File: config.mk
export PLATFORM = asap7
export DESIGN_NAME = inst_fetch_queue
export DESIGN_NICKNAME = d
export VERILOG_FILES = /design/src/rtl/inst_fetch_queue_pkg.sv /design/src/rtl/inst_fetch_queue_sync_fifo.sv /design/src/rtl/inst_fetch_queue.sv
export SDC_FILE = /design/constraint.sdc
export NUM_CORES = 1
export LEC_CHECK = 0
export BUFFER_PORTS_ARGS = -buffer_cell BUFx2_ASAP7_75t_R
export CAP_MARGIN = 10
export CORE_UTILIZATION = 40
export CORNER = WC
export DETAILED_ROUTE_END_ITERATION = 12
export PLACE_DENSITY = 0.68
export SLEW_MARGIN = 5
export SYNTH_ARGS = -nofsm -noshare
export SYNTH_HDL_FRONTEND = slang
export SYNTH_SLANG_ARGS = --single-unit
File: constraint.sdc
# times in ps, capacitances in fF
create_clock -name clk -period 598 [get_ports clk]
set_clock_uncertainty 20 [all_clocks]
set_input_delay 119.6 -clock clk [delete_from_list [all_inputs] [get_ports clk]]
set_output_delay 119.6 -clock clk [all_outputs]
set_load 5 [all_outputs]
File: src/rtl/inst_fetch_queue_pkg.sv
// rtl/inst_fetch_queue_pkg.sv - shared fetch constants and the queued {pc, inst} entry type
package inst_fetch_queue_pkg;

    localparam logic [31:0] INST_RESET_PC = 32'h0000_0000;
    localparam logic [31:0] INST_BYTES    = 32'd4;

    typedef struct packed {
        logic [31:0] pc;
        logic [31:0] inst;
    } fetch_entry_t;

    // Word-align a byte address by clearing the two low bits.
    function automatic logic [31:0] word_align(input logic [31:0] addr);
        return addr & ~32'h0000_0003;
    endfunction

endpackage

File: src/rtl/inst_fetch_queue_sync_fifo.sv
// rtl/inst_fetch_queue_sync_fifo.sv - generic DEPTH x WIDTH circular FIFO with push/pop/flush and count
module sync_fifo #(
    parameter int DEPTH = 4,
    parameter int WIDTH = 64
) (
    input  logic                     clk,
    input  logic                     rst,
    input  logic                     flush,
    input  logic                     push,
    input  logic [WIDTH-1:0]         wdata,
    input  logic                     pop,
    output logic [WIDTH-1:0]         rdata,
    output logic [$clog2(DEPTH):0]   count
);

    localparam int AW = $clog2(DEPTH);
    localparam int CW = AW + 1;
    localparam logic [CW-1:0] FULL_COUNT = CW'(DEPTH);

    logic [WIDTH-1:0] mem [DEPTH];
    logic [AW-1:0]    rptr;
    logic [AW-1:0]    wptr;
    logic             do_pop;
    logic             do_push;

    // A push into a full FIFO is legal only when the head leaves in the same cycle.
    always_comb begin
        do_pop  = pop & (count != '0) & ~flush;
        do_push = push & ((count < FULL_COUNT) | do_pop) & ~flush;
    end

    assign rdata = mem[rptr];

    always_ff @(posedge clk) begin
        if (do_push && !rst) begin
            mem[wptr] <= wdata;
        end
    end

    always_ff @(posedge clk) begin
        if (rst || flush) begin
            rptr  <= '0;
            wptr  <= '0;
            count <= '0;
        end else begin
            if (do_push) begin
                wptr <= wptr + AW'(1);
            end
            if (do_pop) begin
                rptr <= rptr + AW'(1);
            end
            unique case ({do_push, do_pop})
                2'b10:   count <= count + CW'(1);
                2'b01:   count <= count - CW'(1);
                default: count <= count;
            endcase
        end
    end

endmodule

File: src/rtl/inst_fetch_queue.sv
// rtl/inst_fetch_queue.sv - fetch PC owner, InstMemory read driver and prefetch queue toward decode
module inst_fetch_queue
    import inst_fetch_queue_pkg::*;
#(
    parameter int          DEPTH    = 4,
    parameter logic [31:0] RESET_PC = INST_RESET_PC
) (
    input  logic                     clk,
    input  logic                     rst,
    input  logic                     fetch_en,
    input  logic                     redirect_valid,
    input  logic [31:0]              redirect_pc,
    output logic [31:0]              imem_addr,
    output logic                     imem_read,
    input  logic [31:0]              imem_rdata,
    output logic                     out_valid,
    input  logic                     out_ready,
    output logic [31:0]              out_inst,
    output logic [31:0]              out_pc,
    output logic [$clog2(DEPTH):0]   queue_count
);

    localparam int CW = $clog2(DEPTH) + 1;
    localparam logic [CW-1:0] FULL_COUNT = CW'(DEPTH);

    logic [31:0]  fetch_pc;
    logic         issue;
    logic         pop;
    fetch_entry_t wr_entry;
    fetch_entry_t head_entry;
    logic [63:0]  head_bits;
    logic [CW-1:0] count;

    // Redirect blanks the head so decode never consumes a wrong-path instruction.
    always_comb begin
        out_valid = (count != '0) & ~redirect_valid & ~rst;
        pop       = out_valid & out_ready;
        issue     = fetch_en & ~redirect_valid & ~rst & ((count < FULL_COUNT) | pop);
    end

    assign imem_read   = issue;
    assign imem_addr   = fetch_pc;
    assign wr_entry    = '{pc: fetch_pc, inst: imem_rdata};
    assign head_entry  = fetch_entry_t'(head_bits);
    assign out_inst    = head_entry.inst;
    assign out_pc      = head_entry.pc;
    assign queue_count = count;

    always_ff @(posedge clk) begin
        if (rst) begin
            fetch_pc <= RESET_PC;
        end else if (redirect_valid) begin
            fetch_pc <= word_align(redirect_pc);
        end else if (issue) begin
            fetch_pc <= fetch_pc + INST_BYTES;
        end
    end

    sync_fifo #(
        .DEPTH (DEPTH),
        .WIDTH (64)
    ) u_queue (
        .clk   (clk),
        .rst   (rst),
        .flush (redirect_valid),
        .push  (issue),
        .wdata (wr_entry),
        .pop   (pop),
        .rdata (head_bits),
        .count (count)
    );

endmodule
---- After elaboration in Yosys (flattened, before gate mapping) ----
Memories as Yosys holds them, arrays and structs flattened. A register that Yosys moved wholly into a read port is not among the register bits.
Index checks and enable logic that the tools add are counted.
cells by class
  magnitude comparators ................... 1
  reduce and logical (&&, ||, !) cells .... 7
  $add $sub $neg .......................... 5
  multiplexer cells ....................... 7
  bitwise gates (word level) .............. 14
  equality and inequality tests ........... 2
operators with widths
  cell                                               number
  two-way mux 32 bit                                 2
  adder 32 x 3 -> 32 bit, second input constant      1
  AND 1 bit                                          10
  one-hot mux 3 bit (2 select lines)                 1
  adder 2 x 1 -> 2 bit, second input constant        2
  two-way mux 2 bit                                  2
  nonzero test 2 bit                                 2
  adder 3 x 1 -> 3 bit, second input constant        1
  less-than comparator 3 bit, second input constant  1
  nonzero test 3 bit                                 1
  subtractor 3 x 1 -> 3 bit, second input constant   1
  == test 2 x 1 -> 1 bit, second input constant      1
  == test 2 bit, second input constant               1
  two-way mux 1 bit                                  2
  inverter 1 bit                                     2
  OR 1 bit                                           2
  OR reduction 2 bit                                 1
  logical AND 1 bit                                  1
  logical NOT 1 bit                                  1
  logical OR 1 bit                                   1
word-level totals
  output and inout bits ................... 101
  register bits ........................... 39
  memories kept ........................... 1
  logic and storage cells ................. 42
  input port bits ......................... 69
  memory bits (writable) .................. 256
memories
  name         depth  bits a word  rd ports  clocked after Yosys merged registers in  write ports  line                              source
  u_queue.mem  4      64           1         1                                        1            inst_fetch_queue_sync_fifo.sv:20  logic [WIDTH-1:0] mem [DEPTH];

---- Logic depth before layout (Yosys ltp) ----
Gate-level depths: netlist of the first run.
  word-level depth ........................ 12
  gate-level depth with buffers ........... 10
  gate-level depth less buffers ........... 6

---- By module ----
From an unflattened synthesis of the first run, not the netlist that was laid out.
second synthesis, totals
  cells, all modules ...................... 1644
  area total of the unflattened synthesis .. 202.881 µm²
modules (own cells, without submodules)
  module            cells an instance  sequential area each (µm²)  area each (µm²)  instances
  sync_fifo         1371               77.274                      171.446          1
  inst_fetch_queue  273                8.748                       31.434           1

---- Worst setup path after synthesis of the first run ----
OpenSTA, ideal clock, no wires.
  path kind ............................... input to register
  start ................................... input port out_ready
  end ..................................... memory u_queue.mem[0][12]
  path buffers ............................ 4
  stages on the path ...................... 10
  setup time .............................. 28.9 ps
  arrival ................................. 471.1 ps
  setup slack ............................. 78.0 ps
  required time ........................... 549.1 ps
  cells stage by stage .................... BUFx2 OAI21x1 OR2x2 BUFx4f INVx3 AND3x1 BUFx2 BUFx3 AND2x2 AO21x1
on the way
  cells in the longest elaborated chain, start to end .. 9
  elaborated cells between the ends (all ways) .. 11
  classes of those cells .................. mux: 2; bitwise: 8; reduce/logical: 1
RTL lines
  what                                         line                              source
  start, declared                              inst_fetch_queue.sv:17            input logic out_ready,
  AND 1 bit (*)                                inst_fetch_queue.sv:37            pop = out_valid & out_ready;
  AND 1 bit (2 in a row)                       inst_fetch_queue_sync_fifo.sv:28  do_pop = pop & (count != '0) & ~flush;
  OR 1 bit                                     inst_fetch_queue_sync_fifo.sv:29  do_push = push & ((count < FULL_COUNT) | do_pop) & ~flush;
  AND 1 bit (*) (2 in a row)                   inst_fetch_queue_sync_fifo.sv:29
  logical AND 1 bit (*)                        inst_fetch_queue_sync_fifo.sv:35  if (do_push && !rst) begin
  two-way mux 1 bit (*)                        inst_fetch_queue_sync_fifo.sv:35
  two-way mux 1 bit (implied by the code) (*)  inst_fetch_queue_sync_fifo.sv:36  mem[wptr] <= wdata;
  end, declared                                inst_fetch_queue_sync_fifo.sv:20
Mark *: on every way between the ends. The rest lies on a longest branch, timed or not.

==> results_dict.tcl, run 1 <==
set metrics [dict create \
    hold_class "input pin to register" \
    wirelength_um 4340 \
    critPathBufInv 4 \
    setup_violations 62 \
    drtPass1Iterations 4 \
    endpoint_kind "primary output" \
    drc 0 \
    rows 82 \
    start_util 0.403 \
    cts_sinks 287 \
    synthTopCellsByArea "DFFHQNx1, AO21x1, NAND2x1" \
    worst-slew-pin-transition_ps 184 \
    ant_nets 0 \
    layout_common_cells "DFFHQNx1, AO21x1, NAND2x1" \
    startpoint_type "register" \
    synthesis.area_sq_um 198 \
    syn2layout_area_growth_pct 13.7 \
    peakVddDrop_mv 1.94 \
    crit_type "register to primary output" \
    finalCriticalPeriod_ps 622 \
    numCtsBuffers 18 \
    grt_max_degree 63 \
    max-cap-violations 0 \
    max_freq_mhz 1610 \
    slew_viol_final 0 \
    setup_slack_ps -24.0 \
    finalCritPeriodShare 1.04 \
    crit_slowest_cell "DFFHQNx3" \
    violations "negative setup slack" \
    dpl_cell_area_sq_um 209 \
    ys_warn_count 1 \
    die_area_sq_um 588 \
    status "finished, violations left" \
    htree_levels 1 \
    synthCells 1606 \
    ys_seq_elements 287 \
    postLayoutCoreUtil 0.459 \
    n_antenna_cell 0 \
    synth.distinct_cells 39 \
    stdcell_area_sq_um 225 \
    required_ps 458 \
    nNetsFinal 1797 \
    cts_tree "built" \
    slew_headroom 0.424 \
    cp_cell_sequence "BUFx6f > BUFx16f > BUFx12f > OA211x2 > AO21x1 > BUFx3" \
    max_stage_delay_ps 117 \
    powerDensity_mw_per_mm2 5080 \
    io_pins 170 \
    wl_per_cell_um 2.28 \
    drive_gt1_frac 0.345 \
    clk_pin_slew_worst_paths_ps 25 \
    drtIter0Drc 218 \
    final_common_cell "DFFHQNx1" \
    yosysSeqAreaShare 0.422 \
    crit_fanout 10 \
    die-height_um 24.3 \
    rsz0062_at_grt "yes" \
    crit_arrival_ps 482 \
    hold_violations 0 \
    yosys.area.top_type "DFFHQNx1" \
    grt_pass1_wl_um 6450 \
    port_buffers 163 \
    ctsHoldBuffers 0 \
    p_leak_uw 3.12 \
    worstSkewPairLatency_ps 125 \
    overflow 0 \
    hpwl_um 2700 \
    grt_pass1_vias 12400 \
    cts_root_buf "BUFx8" \
    grt_use_total 0.0846 \
    crit_family "buffers and inverters" \
    viasPerCell 7.27 \
    setup-tns-final_ps -1123 \
    avgSynthCellArea_sq_um 0.123 \
    die-width_um 24.3 \
    clock_path_buffers 3 \
    core-area_sq_um 491 \
    vias 13800 \
    gp_congestion 0.533 \
    synth_top_cell_area_share 0.422 \
    holdWs_ps 10.0 \
]
## power by group
part	internal, uW	switching [uW]
Combinational	116	110
Sequential	515	27.4
Clock	213	160
## state kept, by name (all words and copies together) (netlist names), named ones only
signal / flops
imem_addr: 30
u_queue.rptr: 2
u_queue.count: 3
u_queue.mem: 248
u_queue.wptr: 2
## cells by family after synthesis
group                  Yosys count  share of synthesized area
AO/OA/AOI/OAI                  500                      0.248
XOR/XNOR                        10                    0.00824
buffers and inverters          305                     0.0912
flip-flops                     287                      0.422
other                            1                   0.000221
AND/OR/NAND/NOR                503                      0.230
## worst reg2reg max path: cells and delay by family (launching register included)
kind / cells / stage delay, ps
and+or+nand+nor: 5 / 384
DFF: 1 / 105
## routing by layer
metal  up-vias  track usage  wire length (um)
M1        5475            -                 -
M2        7527        0.202              1790
M3         734        0.171              2020
M4         112       0.0221               401
M5           0       0.0165               125
M6           0            0                 0
M7           -            0                 0
## cells in the mapped netlist
library cell  count
OR4x2             3
AND4x1            3
DFFHQNx1        287
NOR2x1          137
OR2x4             1
INVx1           165
AOI211x1          5
BUFx6f            3
OA31x2            1
BUFx4f            3
BUFx3            21
INVx3             1
NAND3x1           5
AOI21x1           5
XOR2x2            1
OAI22x1           1
AO32x1            1
OA211x2          76
AND3x1           15
OR5x2             1
OR5x1            10
OR3x1            31
BUFx2           112
AO22x1            2
OAI21x1           7
OR4x1            10
XNOR2x1           2
OA22x2            1
TIELOx1           1
AND3x2            1
AND5x1            1
XNOR2x2           7
AO21x1          259
OA21x2          141
NOR3x1            6
AND2x2           76
AO221x1           1
NAND2x1         189
OR2x2            14
## area by class of cell
type                    count  area, sq um
repair buffers            238         24.6
multi-input cells        1013         96.5
inverters                 166         7.36
clock inverters             2        0.394
clock buffers              30         7.76
well taps                 164         4.78
flip-flops and latches    287         83.7
fillers                  2392          266
tie cells                   4        0.175
## final timing paths
kind | start | end | slack (ps) | cells past startpoint
min reg2reg | u_queue.mem[3][19] | u_queue.mem[3][19] | 77 | 2
min | redirect_pc[7] | imem_addr[7] | 10 | 3
max | register | out_inst[5] | -24 | 6
max reg2reg | imem_addr[4] | imem_addr[31] | 75 | 5
## stage by stage
step           total power [uW]  setup slack (ps)  instances
2_1_floorplan               729              78.0       1609
3_3_place_gp                774              35.4       1843
3_5_place_dp                775              32.9       1843
4_1_cts                    1150             -27.6       1889
5_1_grt                    1170             -37.7       1904
6_report                   1140             -24.0       1904
## what timing repair did
| action | CTS | global route |
|---|---|---|
| setup buffers | 9 | 4 |
| setup endpoints to repair | 63 | 63 |
| pin swaps | 7 | 21 |
| cloned | 5 | 14 |
| resized for setup | 118 | 50 |
No activity file was read; power rests on OpenSTA's default activity.
==> inputs of run 2 (changes only) <==
--- a/config.mk
+++ b/config.mk
@@ -10,5 +10,7 @@
 export CORE_UTILIZATION = 40
 export CORNER = WC
+export CTS_CLUSTER_DIAMETER = 15
 export DETAILED_ROUTE_END_ITERATION = 12
+export GPL_TIMING_DRIVEN = 0
 export PLACE_DENSITY = 0.68
 export SLEW_MARGIN = 5
==> constraint.sdc (replaced) <==
# times in ps, capacitances in fF
create_clock -name clk -period 598 [get_ports clk]
set_clock_uncertainty 20 [all_clocks]
set_input_delay 29.9 -clock clk [delete_from_list [all_inputs] [get_ports clk]]
set_output_delay 29.9 -clock clk [all_outputs]
set_load 5 [all_outputs]
==> run 2 against run 1 <==
Against the previous run:
- the flow now finishes without violations
- global-route usage rose by 1.5 points
- fmax grew 8.0%
- clock-buffer cell count decreased by 2
- setup slack improved by 46 ps
- die area unchanged
- critical path type unchanged
- routed wire length grew 13%
- clock power is 10% lower
- non-clock buffer count up 284
- hold slack got worse by 6.7 ps
==> results_dict.tcl, run 2 (same netlist as run 1, synthesis figures left out) <==
set metrics [dict create \
    wl_per_cell_um 2.25 \
    largest_reg_flops 248 \
    start_util 0.403 \
    drive_gt1_frac 0.434 \
    cp_cell_sequence "BUFx2 > BUFx2 > BUFx3 > NOR2x1 > AO21x1 > AO21x1 > BUFx2" \
    vias 15300 \
    cts_root_buf "BUFx8" \
    n_fill_cell 2506 \
    worst-slew-pin-transition_ps 152 \
    p_leak_uw 3.18 \
    multi_input_area_sq_um 96.3 \
    crit_slowest_cell "DFFHQNx1" \
    wl_m2_um 1990 \
    required_ps 548 \
    crit_type "register to primary output" \
    postLayoutCoreUtil 0.485 \
    finalCritPeriodShare 0.963 \
    die_area_sq_um 588 \
    hold_class "input pin to register" \
    powerDensity_mw_per_mm2 4700 \
    wirelength_um 4910 \
    max_stage_delay_ps 74 \
    grt_pass1_vias 14100 \
    wl_m3_um 2370 \
    peakVddDrop_mv 1.97 \
    crit_fanout 10 \
    numCtsBuffers 18 \
    hold_violations 0 \
    core-area_sq_um 491 \
    crit_top_cell "BUFx2" \
    status "complete, no violations" \
    die-height_um 24.3 \
    rows 82 \
    final_cells 2186 \
    max-cap-violations 0 \
    drtIter0Drc 307 \
    final_common_cell "BUFx2" \
    finalCriticalPeriod_ps 576 \
    reg2reg_slack_ps 45 \
    regMostFlops "u_queue.mem" \
    port_buffers 162 \
    worstRegToRegCells 10 \
    max_freq_mhz 1740 \
    holdWs_ps 3.33 \
    wl_m4_um 427 \
    drtPass1Iterations 4 \
    layout_common_cells "BUFx2, DFFHQNx1, AO21x1" \
    htree_levels 1 \
    ant_nets 0 \
    grt_use_total 0.0992 \
    overflow 0 \
    cts_sinks 287 \
    min_path_cells 5 \
    hp-start "imem_rdata[4]" \
    hpwl_um 3410 \
    routed.top_layer "M5" \
    die-width_um 24.3 \
    r2r_start "u_queue.count[2]" \
    clock_path_buffers 3 \
    endpoint_kind "primary output" \
    dpl_cell_area_sq_um 215 \
    startpoint_type "register" \
    drc 0 \
    gp_congestion 0.555 \
    worstSkewPairLatency_ps 126 \
    clk_pin_slew_worst_paths_ps 23 \
    n_antenna_cell 0 \
    slew_viol_final 0 \
    io_pins 170 \
    min_to "u_queue.mem[1][4]" \
    grt_pass1_wl_um 7460 \
    place_inst 1935 \
    r2r_end "u_queue.mem[2][27]" \
    setup_violations 0 \
    crit_arrival_ps 526 \
    ff_latch_area_sq_um 83.7 \
    stdcell_area_sq_um 238 \
    syn2layout_area_growth_pct 20.3 \
    grt_max_degree 22 \
    rsz0062_at_grt "no" \
    slew_headroom 0.526 \
    viasPerCell 6.98 \
    cts_tree "built" \
    nNetsFinal 2081 \
    setup-tns-final_ps 0 \
]
## run 2: worst max path at each step
stage	to	slack (ps)
2_1_floorplan	imem_addr[31]	99
3_3_place_gp	u_queue.mem[0][40]	48
3_5_place_dp	u_queue.mem[3][16]	44
4_1_cts	imem_read	1
5_1_grt	out_pc[6]	6
6_report	out_pc[6]	22
## run 2: critical path, delay by kind of cell (launching register included)
family | cells | cell delay [ps]
flops | 1 | 74
simple gates | 1 | 26
buf+inv | 4 | 218
compound gates | 2 | 75
## run 2: what timing repair did
| item | 4_1_cts | 5_1_grt |
|---|---|---|
| pin swaps | 0 | 1 |
| hold endpoints to repair | 165 | 2 |
| setup buffers | 0 | 2 |
| hold buffers | 217 | 2 |
| gates resized for setup | 4 | 13 |
| setup endpoints to repair | 60 | 54 |
## run 2: cell type report
type | instances | area share
Buffer | 139 | 0.0464
Clock buffer | 28 | 0.0280
Clock inverter | 2 | 0.00177
Inverter | 166 | 0.0307
Multi-Input combinational cell | 1013 | 0.404
Sequential cell | 287 | 0.351
Tap cell | 164 | 0.0201
Tie cell | 4 | 0.000734
Timing Repair Buffer | 383 | 0.117
## run 2: stage by stage
step / total power, uW / setup WS [ps]
final: 1120 / 21.9
after global routing: 1150 / 6.38
after global placement: 778 / 47.7
after CTS: 1130 / 1.19
after floorplan: 729 / 98.7
after detailed placement: 780 / 44.4
## run 2: per-layer routing
layer | vias up | global-route usage
M2 | 8223 | 0.239
M1 | 6041 | -
M4 | 114 | 0.0198
M6 | 0 | 0
M5 | 0 | 0.0160
M7 | - | 0
M3 | 874 | 0.206
## run 2: where the power goes
group	internal [uW]	switching, uW
Clock	180	156
Combinational	124	118
Sequential	515	25.1
Total	819	299
==> inputs of run 3 (changes only) <==
- CTS_BUF_LIST: not set -> BUFx2_ASAP7_75t_R
- REMOVE_ABC_BUFFERS: not set -> 1
==> run 3 against run 2 <==
Against the previous run:
- combinational power rose by 8.2%
- global-route usage about the same
- critical endpoint is now out_inst[9]
- the flow now finishes with violations (negative setup slack)
- clock power down 23%
==> results_dict.tcl, run 3 (same netlist as run 1, synthesis figures left out) <==
set metrics [dict create \
    status "finished, violations left" \
    violations "negative setup slack" \
    slew_headroom 0.215 \
    drtPass1Iterations 4 \
    die_area_sq_um 588 \
    hpwl_um 3100 \
    cp_cell_sequence "BUFx6f > BUFx16f > BUFx16f > BUFx16f > OA211x2 > AO21x1 > BUFx3" \
    largest_reg_flops 248 \
    grt_pass1_wl_um 7510 \
    powerDensity_mw_per_mm2 4060 \
    rsz0062_at_grt "yes" \
    viasPerCell 6.76 \
    crit_fanout 7 \
    die-width_um 24.3 \
    wl_per_cell_um 2.13 \
    place_inst 1876 \
    layout_common_cells "BUFx2, DFFHQNx1, AO21x1" \
    wirelength_um 5120 \
    gp_congestion 0.543 \
    r2r_end "u_queue.mem[1][21]" \
    r2r_start "u_queue.count[2]" \
    rows 82 \
    start_util 0.403 \
    required_ps 548 \
    cts_root_buf "BUFx2" \
    crit_family "buffers and inverters" \
    overflow 0 \
    grt_max_degree 29 \
    reg2reg_slack_ps 23 \
    nNetsFinal 2281 \
    grt_pass1_vias 14800 \
    ff_latch_area_sq_um 83.7 \
    dpl_cell_area_sq_um 218 \
    finalCriticalPeriod_ps 606 \
    io_pins 170 \
    slew_viol_final 0 \
    cts_tree "built" \
    min_to "u_queue.mem[2][29]" \
    critPathBufInv 5 \
    clock_path_buffers 3 \
    finalCritPeriodShare 1.01 \
    core-area_sq_um 491 \
    syn2layout_area_growth_pct 32.3 \
    drtIter0Drc 237 \
    worstSkewPairLatency_ps 164 \
    crit_arrival_ps 556 \
    clk_pin_slew_worst_paths_ps 41 \
    die-height_um 24.3 \
    stdcell_area_sq_um 262 \
    peakVddDrop_mv 1.59 \
    crit_slowest_cell "DFFHQNx3" \
    drive_gt1_frac 0.491 \
    min_path_cells 7 \
    grt_use_total 0.0992 \
    port_buffers 163 \
    n_antenna_cell 0 \
    numCtsBuffers 53 \
    startpoint_type "register" \
    hp-start "imem_rdata[29]" \
    final_cells 2402 \
    max_freq_mhz 1650 \
    hold_violations 0 \
    p_leak_uw 3.88 \
    endpoint_kind "primary output" \
    vias 16200 \
    setup_slack_ps -7.83 \
    regMostFlops "u_queue.mem" \
    max_stage_delay_ps 128 \
    crit_type "register to primary output" \
    worst-slew-pin-transition_ps 251 \
    crit_top_cell "BUFx16f" \
    max-cap-violations 0 \
    final_common_cell "BUFx2" \
    drc 0 \
    setup_violations 20 \
    hold_class "input pin to register" \
    multi_input_area_sq_um 96.5 \
    cts_sinks 287 \
    htree_levels 2 \
    worstRegToRegCells 11 \
    ant_nets 0 \
    n_fill_cell 2352 \
]
[run 3: per-stage QoR]
step / utilization / worst slack, ps / hold slack [ps] / setup TNS (ps) / total power [uW]
final: 0.533 / -7.83 / 21.7 / -63.1 / 1060
after global routing: 0.533 / -40.4 / 0.888 / -1741 / 1100
after CTS: 0.517 / -21.6 / 0.0457 / -438 / 1060
after detailed placement: 0.443 / -118 / 49.6 / -8804 / 777
after global placement: 0.415 / -1432 / 48.2 / -203615 / 775
after floorplan: - / -1078 / 1.22 / -123220 / 724
[run 3: how the worst max path moves through the flow]
| stage | end | from | cells after the start |
|---|---|---|---|
| 2_1_floorplan | out_inst[0] | register | 2 |
| 3_3_place_gp | out_inst[6] | register | 3 |
| 3_5_place_dp | u_queue.mem[1][21] | redirect_valid | 12 |
| 4_1_cts | out_inst[25] | register | 7 |
| 5_1_grt | out_inst[5] | register | 7 |
| 6_report | out_inst[9] | register | 7 |
[run 3: timing repair]
item	4_1_cts	5_1_grt
setup buffers	18	14
hold buffers	345	45
cloned	13	12
pin swaps	23	25
endpoints found under the hold margin	167	55
gates resized for setup	94	46
setup endpoints to repair	191	75
[run 3: power breakdown]
| part | switching (uW) | total [uW] | internal (uW) | leakage, uW |
|---|---|---|---|---|
| clock | 162 | 258 | 95.5 | 0.0743 |
| sequential | 29.1 | 541 | 511 | 0.868 |
| combinational | 119 | 265 | 143 | 2.94 |
| total | 310 | 1060 | 750 | 3.88 |
[run 3: final cells by class]
type	instances	share of cell area
clock buffers	72	0.0200
tie cells	4	0.000667
flip-flops and latches	287	0.319
multi-input cells	1013	0.368
inverters	166	0.0287
well taps	164	0.0182
clock inverters	9	0.00200
repair inverters	1	0.000723
repair buffers	686	0.242
[run 3: metal layers]
metal / wire length (um) / part of all wire / GRT usage
M2: 1940 / 0.38 / 0.223
M3: 2500 / 0.49 / 0.208
M4: 546 / 0.11 / 0.0282
M5: 132 / 0.026 / 0.0226
M6: 0 / 0 / 0
M7: 0 / 0 / 0
[run 3: worst register-to-register path: stages (launching register included)]
cell and delay (ps):
DFFHQNx1 95, OAI21x1 53, OR2x6 62, INVx6 33
AND3x1 49, BUFx6f 42, BUFx6f 36, BUFx6f 37
BUFx6f 36, BUFx6f 34, NOR2x1 20, AO21x1 26
